--- config.mk ---
export PLATFORM = asap7
export DESIGN_NAME = flick_conditioner
export DESIGN_NICKNAME = d
export VERILOG_FILES = /design/src/rtl/flick_conditioner.sv
export SDC_FILE = /design/constraint.sdc
export NUM_CORES = 1
export LEC_CHECK = 0
export ABC_CLOCK_PERIOD_IN_PS = 260
export BUFFER_PORTS_ARGS = -buffer_cell BUFx2_ASAP7_75t_R
export CAP_MARGIN = 20
export CORE_MARGIN = 1
export CORE_UTILIZATION = 45
export CORNER = BC
export DETAILED_ROUTE_END_ITERATION = 10
export PLACE_DENSITY = 0.7
export SYNTH_ARGS = -nofsm -noshare
export SYNTH_HDL_FRONTEND = slang
export SYNTH_SLANG_ARGS = --single-unit
--- constraint.sdc ---
# times in ps, capacitances in fF
create_clock -name clk -period 260 [get_ports clk]
set_clock_uncertainty 5 [all_clocks]
set_input_delay 39 -clock clk [delete_from_list [all_inputs] [get_ports clk]]
set_output_delay 39 -clock clk [all_outputs]
set_load 2 [all_outputs]
--- src/rtl/flick_conditioner.sv ---
// flick_conditioner
//   Front end for the LED flasher's flick button. The raw button is brought into
//   the clk domain through a flop chain and then debounced by a small FSM.
//   Each accepted press produces exactly one single-cycle pulse. A debounced
//   level is also provided. Rising glitches that are rejected are counted,
//   and the count saturates.
//
//   Ports
//     clk          rising-edge clock
//     reset        asynchronous, active-high reset
//     flick_raw    raw button input, asynchronous and may bounce
//     flick_pulse  one-cycle pulse per accepted press (registered)
//     flick_level  debounced button level (registered)
//     glitch_cnt   saturating count of rejected rising glitches
//
//   Parameter constraints: SYNC_STAGES >= 2, DB_CYCLES >= 1, and
//   DB_CYCLES <= 2**CNT_W-1.
module flick_conditioner #(
    parameter int SYNC_STAGES = 2,
    parameter int DB_CYCLES   = 4,
    parameter int CNT_W       = 3,
    parameter int GC_W        = 8
) (
    input  logic            clk,
    input  logic            reset,
    input  logic            flick_raw,
    output logic            flick_pulse,
    output logic            flick_level,
    output logic [GC_W-1:0] glitch_cnt
);

    typedef enum logic [1:0] {IDLE, RISE_CHK, HIGH, FALL_CHK} state_t;

    localparam logic [CNT_W-1:0] CNT_ONE  = CNT_W'(1);
    localparam logic [CNT_W-1:0] CNT_LAST = CNT_W'(DB_CYCLES);
    localparam logic [GC_W-1:0]  GC_ONE   = GC_W'(1);

    logic [SYNC_STAGES-1:0] sync_q;
    logic                   sync;
    state_t                 state_q;
    logic [CNT_W-1:0]       cnt_q;
    logic                   pulse_q;
    logic                   level_q;
    logic [GC_W-1:0]        gc_q;
    logic [GC_W-1:0]        gc_d;

    // The synchroniser shifts toward the MSB. Only the last stage is used.
    always_ff @(posedge clk or posedge reset) begin
        if (reset) sync_q <= '0;
        else       sync_q <= {sync_q[SYNC_STAGES-2:0], flick_raw};
    end

    assign sync = sync_q[SYNC_STAGES-1];

    // The glitch counter holds at all-ones and does not wrap.
    assign gc_d = (gc_q == '1) ? gc_q : gc_q + GC_ONE;

    // cnt_q counts the stable samples seen so far in a CHK state.
    // The first sample is counted on entry, so DB_CYCLES+1 agreeing samples
    // are needed to cross.
    always_ff @(posedge clk or posedge reset) begin
        if (reset) begin
            state_q <= IDLE;
            cnt_q   <= '0;
            pulse_q <= 1'b0;
            level_q <= 1'b0;
            gc_q    <= '0;
        end else begin
            pulse_q <= 1'b0;
            unique case (state_q)
                IDLE: begin
                    if (sync) begin
                        state_q <= RISE_CHK;
                        cnt_q   <= CNT_ONE;
                    end
                end
                RISE_CHK: begin
                    if (!sync) begin
                        state_q <= IDLE;
                        gc_q    <= gc_d;
                    end else if (cnt_q == CNT_LAST) begin
                        state_q <= HIGH;
                        pulse_q <= 1'b1;
                        level_q <= 1'b1;
                    end else begin
                        cnt_q <= cnt_q + CNT_ONE;
                    end
                end
                HIGH: begin
                    if (!sync) begin
                        state_q <= FALL_CHK;
                        cnt_q   <= CNT_ONE;
                    end
                end
                FALL_CHK: begin
                    // A bounce on release returns to HIGH. It is not a new
                    // press and it is not a glitch.
                    if (sync) begin
                        state_q <= HIGH;
                    end else if (cnt_q == CNT_LAST) begin
                        state_q <= IDLE;
                        level_q <= 1'b0;
                    end else begin
                        cnt_q <= cnt_q + CNT_ONE;
                    end
                end
                default: state_q <= IDLE;
            endcase
        end
    end

    assign flick_pulse = pulse_q;
    assign flick_level = level_q;
    assign glitch_cnt  = gc_q;

endmodule
; ---- After elaboration in Yosys (flattened, before gate mapping)
; Index checks and enable logic that the tools add are counted.
[totals]
register_bits = 17
input_bits = 3
output_inout_bits = 10
elab_cells = 50
[op_classes]
addsub = 2
eq_ne = 13
muxes = 21
bitwise = 2
n_reduce_logical = 6
[op_table]
columns = op, n
row1 = 2-to-1 mux 3 bit, 5
row2 = 2-to-1 mux 2 bit, 6
row3 = != test 2 bit (second input constant), 6
row4 = one-hot mux 3 bit (4 select lines), 1
row5 = adder 8 x 1 -> 8 bit (second input constant), 1
row6 = == test 8 bit (second input constant), 1
row7 = one-hot mux 2 bit (4 select lines), 1
row8 = AND reduction 4 bit, 2
row9 = 2-to-1 mux 1 bit, 7
row10 = != test 3 bit (second input constant), 2
row11 = AND reduction 5 bit, 1
row12 = == test 2 bit (second input constant), 2
row13 = adder 3 x 1 -> 3 bit (second input constant), 1
row14 = == test 3 bit (second input constant), 1
row15 = AND reduction 3 bit, 1
row16 = == test 2 x 1 -> 1 bit (second input constant), 1
row17 = logical NOT 2 bit, 1
row18 = inverter 1 bit, 2
row19 = one-hot mux 1 bit (2 select lines), 1
row20 = nonzero test 2 bit, 1

; ---- Depth between registers and ports, before layout
; Gate-level depths: netlist of the first run.
[depth]
word_depth = 4
depth_mapped = 6
depth_no_buf = 4

; ---- Least setup slack after synthesis of the first run
; Ideal clock, no wire load.
[synth_path]
path_type = flip-flop to flip-flop
startpoint = register gc_q[2] (netlist: glitch_cnt[2])
endpoint = register gc_q[5] (netlist: glitch_cnt[5])
setup_time_ps = 14.7
arrival_ps = 160.5
t_required_ps = 240.3
setup_slack_ps = 79.8
stages_incl_launch_ff = 6
n_path_buf = 1
period_less_slack_ps = 180.2
cell_sequence = DFFASRHQNx1 OR4x1 OR3x1 BUFx6f NOR3x1 XNOR2x2
[synth_via]
elab_chain_cells = 3
elab_cells_between_ends = 4
cone_classes = 1 x add/sub / 1 x eq/ne / 1 x bitwise / 1 x reduce/logical
[synth_lines]
columns = element, line_no
row1 = start: declaration, 44  ; logic [GC_W-1:0] gc_q;
row2 = start signal: assignment, 80  ; gc_q <= gc_d;
row3 = "parallel branches: the longest is 3 deep, another holds adder 8 x 1 -> 8 bit", n/a
; Several ways; the timed one is not identified.
; A chain may end at the register's enable or synchronous reset.

; ---- Worst setup path in the final report of the first run
; Same ends and word-level chain as after synthesis.

==> flow_metrics.py, run 1 <==
metrics = {
    "detailed_routing": {
        "totalWireLength_um": 187,
        "wl_m4_um": 10,
        "wl_per_cell_um": 1.24,
        "routed_via_density": 5.36,
        "ant_nets": 0,
        "drc": 0,
        "num_vias": 809,
        "wl_m2_um": 73,
        "drt_iter0_drc": 28,
        "firstDrtPassIters": 2,
        "route.m3.wl_um": 98,
    },
    "critical_path": {
        "cp_slowest_cell": "DFFASRHQNx1",
        "reg2reg_depth": 4,
        "cp_top_family": "simple AND/OR/NAND/NOR gates",
        "crit_chain": "OR4x1 > OR3x1 > NOR3x1 > XNOR2x2",
        "start_kind": "flip-flop",
        "regToRegStartpoint": "glitch_cnt[2]$_DFFE_PP0P_",
        "regToRegSetupSlack_ps": 66,
        "endpoint_kind": "flip-flop",
        "cpPeakStageDelay_ps": 57,
        "worstPathRequired_ps": 278,
        "cp_max_fo": 6,
        "critPathBufInv": 0,
        "cp.arrival_ps": 212,
        "path_class": "flip-flop to flip-flop",
        "timing.rr.end": "glitch_cnt[5]$_DFFE_PP0P_",
    },
    "timing": {
        "setup_tns_ps": 0,
        "fin_crit_sh_pct": 74.8,
        "hold_violations": 0,
        "finalSetupViolCount": 0,
        "slew_viol_final": 0,
        "max_slew_margin_pct": 68.0,
        "tightest_slew_ps": 103,
        "rsz0062_at_grt": "false",
        "finalCriticalPeriod_ps": 194,
        "fmax_mhz": 5140,
    },
    "layout": {
        "layout.nets": 117,
        "seqCellArea_um2": 6.44,
        "multi_input_area_um2": 4.83,
        "drive_gt1_share_pct": 28.3,
        "area_growth_pct": 22.5,
        "n_antenna_cell": 0,
        "n_fill_cell": 148,
    },
    "synthesis": {
        "yosys_warnings": 1,
        "synth_cell_type_count": 22,
        "ys_seq_elements": 17,
        "syn_avg_cell_area_um2": 0.149,
        "yosys.area.top_type_share_pct": 51.6,
        "synthCells": 84,
        "netlist_area_um2": 12.5,
        "synth-seq-area-share_pct": 51.6,
        "post-synth-top-area-cell": "DFFASRHQNx1",
        "synth.area.top_cells": "DFFASRHQNx1, OA21x2, INVx1, NOR3x1, XNOR2x2",
    },
    "floorplanning": {
        "boundaryPins": 13,
        "die_x_um": 7.27,
        "die_h_um": 7.27,
        "rows": 19,
        "core_area_um2": 26.9,
        "die_area_um2": 52.8,
        "start_util_pct": 46.5,
    },
    "clocking": {
        "cts.htree.levels": 1,
        "max-clock-path-buffers": 2,
        "clk_pin_slew_ps": 23,
        "numCtsBuffers": 3,
        "clock-sinks": 17,
        "cts_root_buffer": "BUFx2",
        "cts_tree": "built",
        "cts_resized": 0,
        "clkLatencyLatePin_ps": 33,
    },
    "pwr": {
        "ir_worst_vdd_v": 0.00985,
        "power_leakage_nw": 6.62,
        "power_density_nw_per_um2": 27900,
        "p_total_w": 0.000428,
    },
    "run": {
        "drv_cap": 0,
    },
    "grt": {
        "grt_max_degree": 18,
        "grt_pass1_wl_um": 307,
        "grt.total_usage_pct": 4.68,
        "grt_pass1_vias": 714,
        "grt_overflow": 0,
    },
    "status": {
        "status": "finished, final reports clean",
    },
    "place": {
        "gp_congestion": 0.476,
        "dp.final_hpwl_um": 142,
        "portBuffers": 12,
    },
    "min_path": {
        "min_to": "sync_q[0]$_DFF_PP0_",
        "hp-start": "flick_raw",
        "hold_path_depth": 2,
        "hp-class": "input pin to flip-flop",
    },
}
-- power by group --
part / switching [W] / total (W) / internal [W]
clock: 0.0000325 / 0.0000740 / 0.0000415
sequential: 0.0000520 / 0.000184 / 0.000132
combinational: 0.0000730 / 0.000170 / 0.0000965
total: 0.000158 / 0.000428 / 0.000270
-- layout make-up --
cell class / instances / area share [%]
clock buffer: 4 / 2.95
inverter: 18 / 5.14
multi-input combinational: 44 / 31.5
sequential: 17 / 42.1
tap: 38 / 7.24
tie: 17 / 4.86
timing repair buffer: 13 / 6.19
-- layer usage --
| layer | global-route usage [%] | part of all wire [%] | vias to the layer above |
|---|---|---|---|
| M5 | 1.66 | 2.7 | 0 |
| M2 | 10.1 | 39 | 456 |
| M3 | 9.37 | 52 | 30 |
| M1 | - | - | 310 |
| M7 | 0 | 0 | - |
| M4 | 1.87 | 5.3 | 13 |
| M6 | 0 | 0 | 0 |
-- worst max-delay path by stage --
stage / slack [ps] / from / cells after the start / endpoint
floorplan: 80 / glitch_cnt[2]$_DFFE_PP0P_ / 5 / glitch_cnt[5]$_DFFE_PP0P_
global placement: 72 / glitch_cnt[2]$_DFFE_PP0P_ / 4 / glitch_cnt[5]$_DFFE_PP0P_
detailed placement: 70 / glitch_cnt[2]$_DFFE_PP0P_ / 4 / glitch_cnt[5]$_DFFE_PP0P_
CTS: 68 / glitch_cnt[2]$_DFFE_PP0P_ / 4 / glitch_cnt[5]$_DFFE_PP0P_
global route: 63 / glitch_cnt[2]$_DFFE_PP0P_ / 4 / glitch_cnt[5]$_DFFE_PP0P_
finish: 66 / glitch_cnt[2]$_DFFE_PP0P_ / 4 / glitch_cnt[5]$_DFFE_PP0P_
-- Yosys cell counts --
library cell  number
AND2x2             1
NOR2x1             2
DFFASRHQNx1       17
OAI21x1            4
XOR2x2             1
AO21x1             4
TIEHIx1            1
BUFx6f             1
OA21x2             9
OR5x1              1
BUFx3              2
XNOR2x2            3
INVx1             18
OAI22x1            1
BUFx2              1
OR3x1              5
AND3x1             1
AOI21x1            1
NAND2x1            3
NOR3x1             3
OR4x1              4
OR3x4              1
-- stage by stage --
step	hold WS (ps)	setup slack, ps	utilization [%]	cells	area, µm²
floorplan	24.0	79.8	-	100	13.2
global placement	26.7	72.0	55.0	146	14.8
detailed placement	27.9	69.8	55.0	146	14.8
CTS	8.13	67.7	57.0	151	15.3
global route	7.30	62.9	57.0	151	15.3
finish	9.00	65.6	57.0	151	15.3
-- cells in the final DEF, fill, tap and decap left out --
cell type,n
INVx1,18
DFFASRHQNx1,17
TIEHIx1,17
BUFx2,16
OA21x2,9
OR3x1,5
OR4x1,4
OAI21x1,4
AO21x1,4
NAND2x1,3
NOR3x1,3
XNOR2x2,3
NOR2x1,2
OR5x1,1
XOR2x2,1
AND2x2,1
OR3x4,1
AOI21x1,1
OAI22x1,1
AND3x1,1
BUFx12,1
-- state kept, by name, summed over array words and instances (netlist names) --
signal / flops
flick_level: 1
cnt_q: 3
glitch_cnt: 8
sync_q: 2
flick_pulse: 1
state_q: 2
-- worst register-to-register path: stages, from the launching register on --
cell,delay (ps)
DFFASRHQNx1,57
OR4x1,37
OR3x1,39
NOR3x1,21
XNOR2x2,25
-- cell families (layout without fill, tap and decap cells) --
kind of cell,after synthesis,count (layout),share of synthesized area (%)
buf+inv,22,35,9.45
simple gates,21,21,17.5
compound gates,19,19,16.0
flops,17,17,51.6
xor+xnor,4,4,5.13
other cells,1,17,0.350
-- what timing repair did --
action	in CTS	in global routing
setup buffers	0	0
hold endpoints to repair	1	0
hold buffers	1	0
setup endpoints to repair	0	0
Note: power is estimated with default switching activity, not from simulation.
==> inputs of run 2 (changes only) <==
ABC_CLOCK_PERIOD_IN_PS = 165   (was 260)
PLACE_DENSITY = 0.73   (was 0.7)
clock period = 165 ps   (was 260 ps; I/O delays follow)
==> flow_metrics.py, run 2 (synthesized netlist as in run 1, its figures left out) <==
metrics = {
    "status": {
        "status": "finished, final reports clean",
    },
    "critical_path": {
        "cp_max_fo": 3,
        "endpoint_kind": "flip-flop",
        "start_kind": "flip-flop",
        "crit_chain": "BUFx6f > XNOR2x2 > OR4x1 > AO21x1 > OAI21x1",
        "regToRegSetupSlack_ps": 4,
        "worstPathRequired_ps": 180,
        "cp_slowest_cell": "DFFASRHQNx1",
        "cp.arrival_ps": 176,
        "path_class": "flip-flop to flip-flop",
        "cpPeakStageDelay_ps": 49,
    },
    "place": {
        "portBuffers": 12,
        "dpl_cell_area_um2": 16.2,
        "placedCellCount": 160,
        "gp_congestion": 0.490,
        "pre_cts_ws_ps": 0.704,
        "dp.final_hpwl_um": 155,
    },
    "timing": {
        "fmax_mhz": 6200,
        "fin_crit_sh_pct": 97.7,
        "rsz0062_at_grt": "false",
        "tightest_slew_ps": 104,
        "setup_ws_ps": 3.77,
        "finalCriticalPeriod_ps": 161,
        "max_slew_margin_pct": 67.5,
        "slew_viol_final": 0,
        "setup_tns_ps": 0,
        "finalSetupViolCount": 0,
        "hold_violations": 0,
    },
    "detailed_routing": {
        "ant_nets": 0,
        "routed_via_density": 5.15,
        "drt_iter0_drc": 16,
        "drc": 0,
        "num_vias": 855,
        "wl_per_cell_um": 1.19,
        "totalWireLength_um": 198,
        "firstDrtPassIters": 2,
    },
    "layout": {
        "postLayoutCellArea_um2": 16.7,
        "seqCellArea_um2": 6.44,
        "drive_gt1_share_pct": 38.3,
        "largest_reg_flops": 8,
        "fin_cells": 166,
        "mostFrequentLayoutCells": "INVx1, BUFx2, DFFASRHQNx1, TIEHIx1, BUFx3",
        "area_growth_pct": 33.3,
        "n_fill_cell": 166,
        "multi_input_area_um2": 4.97,
        "n_antenna_cell": 0,
        "layout.nets": 132,
    },
    "grt": {
        "grt_pass1_wl_um": 340,
        "grt_pass1_vias": 866,
        "grt_max_degree": 18,
        "grt_overflow": 0,
        "grt.total_usage_pct": 5.14,
    },
    "clocking": {
        "clk_pin_slew_ps": 21,
        "max-clock-path-buffers": 2,
        "clkLatencyLatePin_ps": 32,
        "cts_root_buffer": "BUFx2",
        "clock-sinks": 17,
        "numCtsBuffers": 3,
        "cts_tree": "built",
        "cts.htree.levels": 1,
    },
    "min_path": {
        "hp-class": "input pin to asynchronous set/reset pin",
    },
    "floorplanning": {
        "die_h_um": 7.27,
        "start_util_pct": 46.5,
        "boundaryPins": 13,
        "die_x_um": 7.27,
        "rows": 19,
        "core_area_um2": 26.9,
        "die_area_um2": 52.8,
    },
    "run": {
        "drv_cap": 0,
    },
    "pwr": {
        "power_density_nw_per_um2": 42900,
        "power_leakage_nw": 7.89,
        "ir_worst_vdd_v": 0.0161,
        "p_total_w": 0.000714,
    },
}
[run 2: changes by cell type in the layout (fill, tap and decap cells not counted), sizes merged]
cell and delta:
BUF +15
[run 2: routing by layer]
metal | track usage (%) | up-vias | wire length (µm)
M7 | 0 | - | 0
M6 | 0 | 0 | 0
M5 | 2.49 | 0 | 7
M4 | 1.38 | 12 | 12
M3 | 11.2 | 36 | 104
M2 | 9.99 | 467 | 73
M1 | - | 340 | -
[run 2: cell type report]
class	instances	share of cell area, %
clock buffer	4	1.75
inverter	18	4.73
multi-input combinational	44	29.9
sequential	17	38.7
tap	38	6.65
tie	17	4.47
timing repair buffer	28	13.8
[run 2: where the power goes]
group | internal (W) | leakage, nW | switching, W | total [W]
sequential | 0.000208 | 1.94 | 0.0000405 | 0.000249
combinational | 0.000210 | 5.77 | 0.000175 | 0.000385
clock | 0.0000324 | 0.174 | 0.0000482 | 0.0000806
[run 2: repair_timing]
action                                 in CTS  in global routing
endpoints found under the hold margin       1                  0
pin swaps                                   0                  2
resized for setup                           1                  0
setup buffers                               0                  0
setup endpoints to repair                   2                  2
hold buffers                                2                  0
[run 2: worst max-delay path, delay by kind of cell, from the launching register on]
kind	cells	cell delay [ps]
simple gates	1	26
flops	1	49
buf+inv	1	16
xor+xnor	1	26
compound gates	2	25
[run 2: worst paths after layout]
check | startpoint | endpoint | cells after the start
setup / recovery | sync_q[1]$_DFF_PP0_ | cnt_q[2]$_DFFE_PP0P_ | 5
hold / removal | reset | sync_q[1]$_DFF_PP0_ | 2
setup reg to reg | sync_q[1]$_DFF_PP0_ | cnt_q[2]$_DFFE_PP0P_ | 5
hold reg to reg | sync_q[0]$_DFF_PP0_ | sync_q[1]$_DFF_PP0_ | 1
max in group asynchronous | reset | state_q[1]$_DFFE_PP0P_ | 2
min in group clk | flick_raw | sync_q[0]$_DFF_PP0_ | 3
[run 2: through the flow]
| stage | hold WS, ps | utilization [%] |
|---|---|---|
| 3_3_place_gp | 20.9 | 60.3 |
| 5_1_grt | 6.70 | 62.0 |
| 4_1_cts | 6.79 | 62.0 |
| 6_report | 6.57 | 62.0 |
| 2_1_floorplan | 9.78 | - |
| 3_5_place_dp | 20.9 | 60.3 |
==> inputs of run 3 (changes only) <==
ABC_CLOCK_PERIOD_IN_PS = 190   (was 165)
PLACE_DENSITY = 0.7   (was 0.73)
clock period = 190 ps   (was 165 ps; I/O delays follow)
==> flow_metrics.py, run 3 (synthesized netlist as in run 1, its figures left out) <==
metrics = {
    "detailed_routing": {
        "num_vias": 816,
        "wl_per_cell_um": 1.11,
        "drt_iter0_drc": 15,
        "routed_via_density": 5.10,
        "ant_nets": 0,
        "firstDrtPassIters": 2,
        "drc": 0,
        "totalWireLength_um": 178,
    },
    "layout": {
        "layout.nets": 126,
        "n_fill_cell": 149,
        "final_core_util_pct": 59.3,
        "drive_gt1_share_pct": 33.6,
        "largest_reg_flops": 8,
        "seqCellArea_um2": 6.44,
        "area_growth_pct": 27.4,
        "mostFrequentLayoutCells": "INVx1, BUFx2, DFFASRHQNx1, TIEHIx1, OA21x2",
        "fin_cells": 160,
        "multi_input_area_um2": 4.83,
        "n_antenna_cell": 0,
    },
    "clocking": {
        "cts_root_buffer": "BUFx2",
        "cts_tree": "built",
        "numCtsBuffers": 3,
        "clock-sinks": 17,
        "cts.htree.levels": 1,
        "clk_pin_slew_ps": 21,
        "clkLatencyLatePin_ps": 32,
        "max-clock-path-buffers": 2,
        "postCtsSetupBuffers": 0,
    },
    "place": {
        "portBuffers": 12,
        "pre_cts_ws_ps": 14.5,
        "gp_congestion": 0.497,
        "placedCellCount": 154,
        "dp.final_hpwl_um": 145,
    },
    "critical_path": {
        "critPathCapture": "glitch_cnt[5]$_DFFE_PP0P_",
        "reg2reg_depth": 4,
        "timing.rr.end": "glitch_cnt[5]$_DFFE_PP0P_",
        "cp_max_fo": 6,
        "cp.arrival_ps": 194,
        "regToRegStartpoint": "glitch_cnt[3]$_DFFE_PP0P_",
        "start_kind": "flip-flop",
        "path_class": "flip-flop to flip-flop",
        "regToRegSetupSlack_ps": 12,
        "worstPathRequired_ps": 206,
        "startpoint": "glitch_cnt[3]$_DFFE_PP0P_",
        "endpoint_kind": "flip-flop",
    },
    "min_path": {
        "hp-class": "input pin to asynchronous set/reset pin",
    },
    "pwr": {
        "power_density_nw_per_um2": 37300,
        "power_leakage_nw": 7.10,
        "ir_worst_vdd_v": 0.0135,
    },
    "timing": {
        "setup_ws_ps": 12.2,
        "fmax_mhz": 5620,
        "slew_viol_final": 0,
        "setup_tns_ps": 0,
        "fin_crit_sh_pct": 93.6,
        "finalCriticalPeriod_ps": 178,
        "hold_violations": 0,
        "rsz0062_at_grt": "false",
        "tightest_slew_ps": 98.0,
        "finalSetupViolCount": 0,
        "holdWs_ps": 10.7,
        "max_slew_margin_pct": 69.4,
    },
    "floorplanning": {
        "boundaryPins": 13,
        "core_area_um2": 26.9,
        "start_util_pct": 46.5,
        "die_area_um2": 52.8,
        "die_x_um": 7.27,
        "rows": 19,
        "die_h_um": 7.27,
    },
    "run": {
        "drv_cap": 0,
    },
    "grt": {
        "grt_max_degree": 18,
        "grt_overflow": 0,
        "grt_pass1_wl_um": 331,
        "grt.total_usage_pct": 4.86,
        "grt_pass1_vias": 786,
    },
    "status": {
        "status": "finished, final reports clean",
    },
}
[run 3: cell types whose count changed in the layout (fill, tap and decap cells not counted), sizes merged]
cell / change
BUF: -6
[run 3: stage by stage]
stage	total power (W)	instance area (µm²)
2_1_floorplan	0.000459	13.2
3_3_place_gp	0.000527	15.5
3_5_place_dp	0.000530	15.5
4_1_cts	0.000597	15.9
5_1_grt	0.000616	15.9
6_report	0.000594	15.9
[run 3: worst max-delay path: stages, from the launching register on]
cell	delay, ps
DFFASRHQNx1	45
OR4x1	33
OR3x1	39
NOR3x1	20
XNOR2x2	24
[run 3: timing repair]
action	4_1_cts	5_1_grt
hold endpoints to repair	1	0
hold buffers	2	0
gates resized for setup	0	0
[run 3: layer usage]
metal | vias to the layer above | GRT usage [%] | wire length (µm)
M2 | 431 | 11.0 | 71
M1 | 328 | - | -
M7 | - | 0 | 0
M3 | 47 | 9.80 | 87
M6 | 0 | 0 | 0
M4 | 10 | 1.30 | 13
M5 | 0 | 1.74 | 6
[run 3: report_power, final]
group	switching (W)	internal (W)	leakage [nW]
clock	0.0000399	0.0000281	0.174
sequential	0.0000405	0.000181	1.94
combinational	0.000139	0.000165	4.99
[run 3: worst min-delay path by stage]
stage,start,to,depth (start not counted)
6_report,reset,flick_level$_DFFE_PP0P_,2
5_1_grt,flick_raw,sync_q[0]$_DFF_PP0_,3
4_1_cts,flick_raw,sync_q[0]$_DFF_PP0_,3
3_5_place_dp,flick_raw,sync_q[0]$_DFF_PP0_,1
3_3_place_gp,flick_raw,sync_q[0]$_DFF_PP0_,1
2_1_floorplan,flick_raw,sync_q[0]$_DFF_PP0_,0
[run 3: cell type report]
| class | instances | share of cell area (%) |
|---|---|---|
| clock buffers | 4 | 1.83 |
| inverters | 18 | 4.95 |
| multi-input cells | 44 | 30.3 |
| flip-flops and latches | 17 | 40.5 |
| well taps | 38 | 6.96 |
| tie cells | 17 | 4.67 |
| repair buffers | 22 | 10.8 |
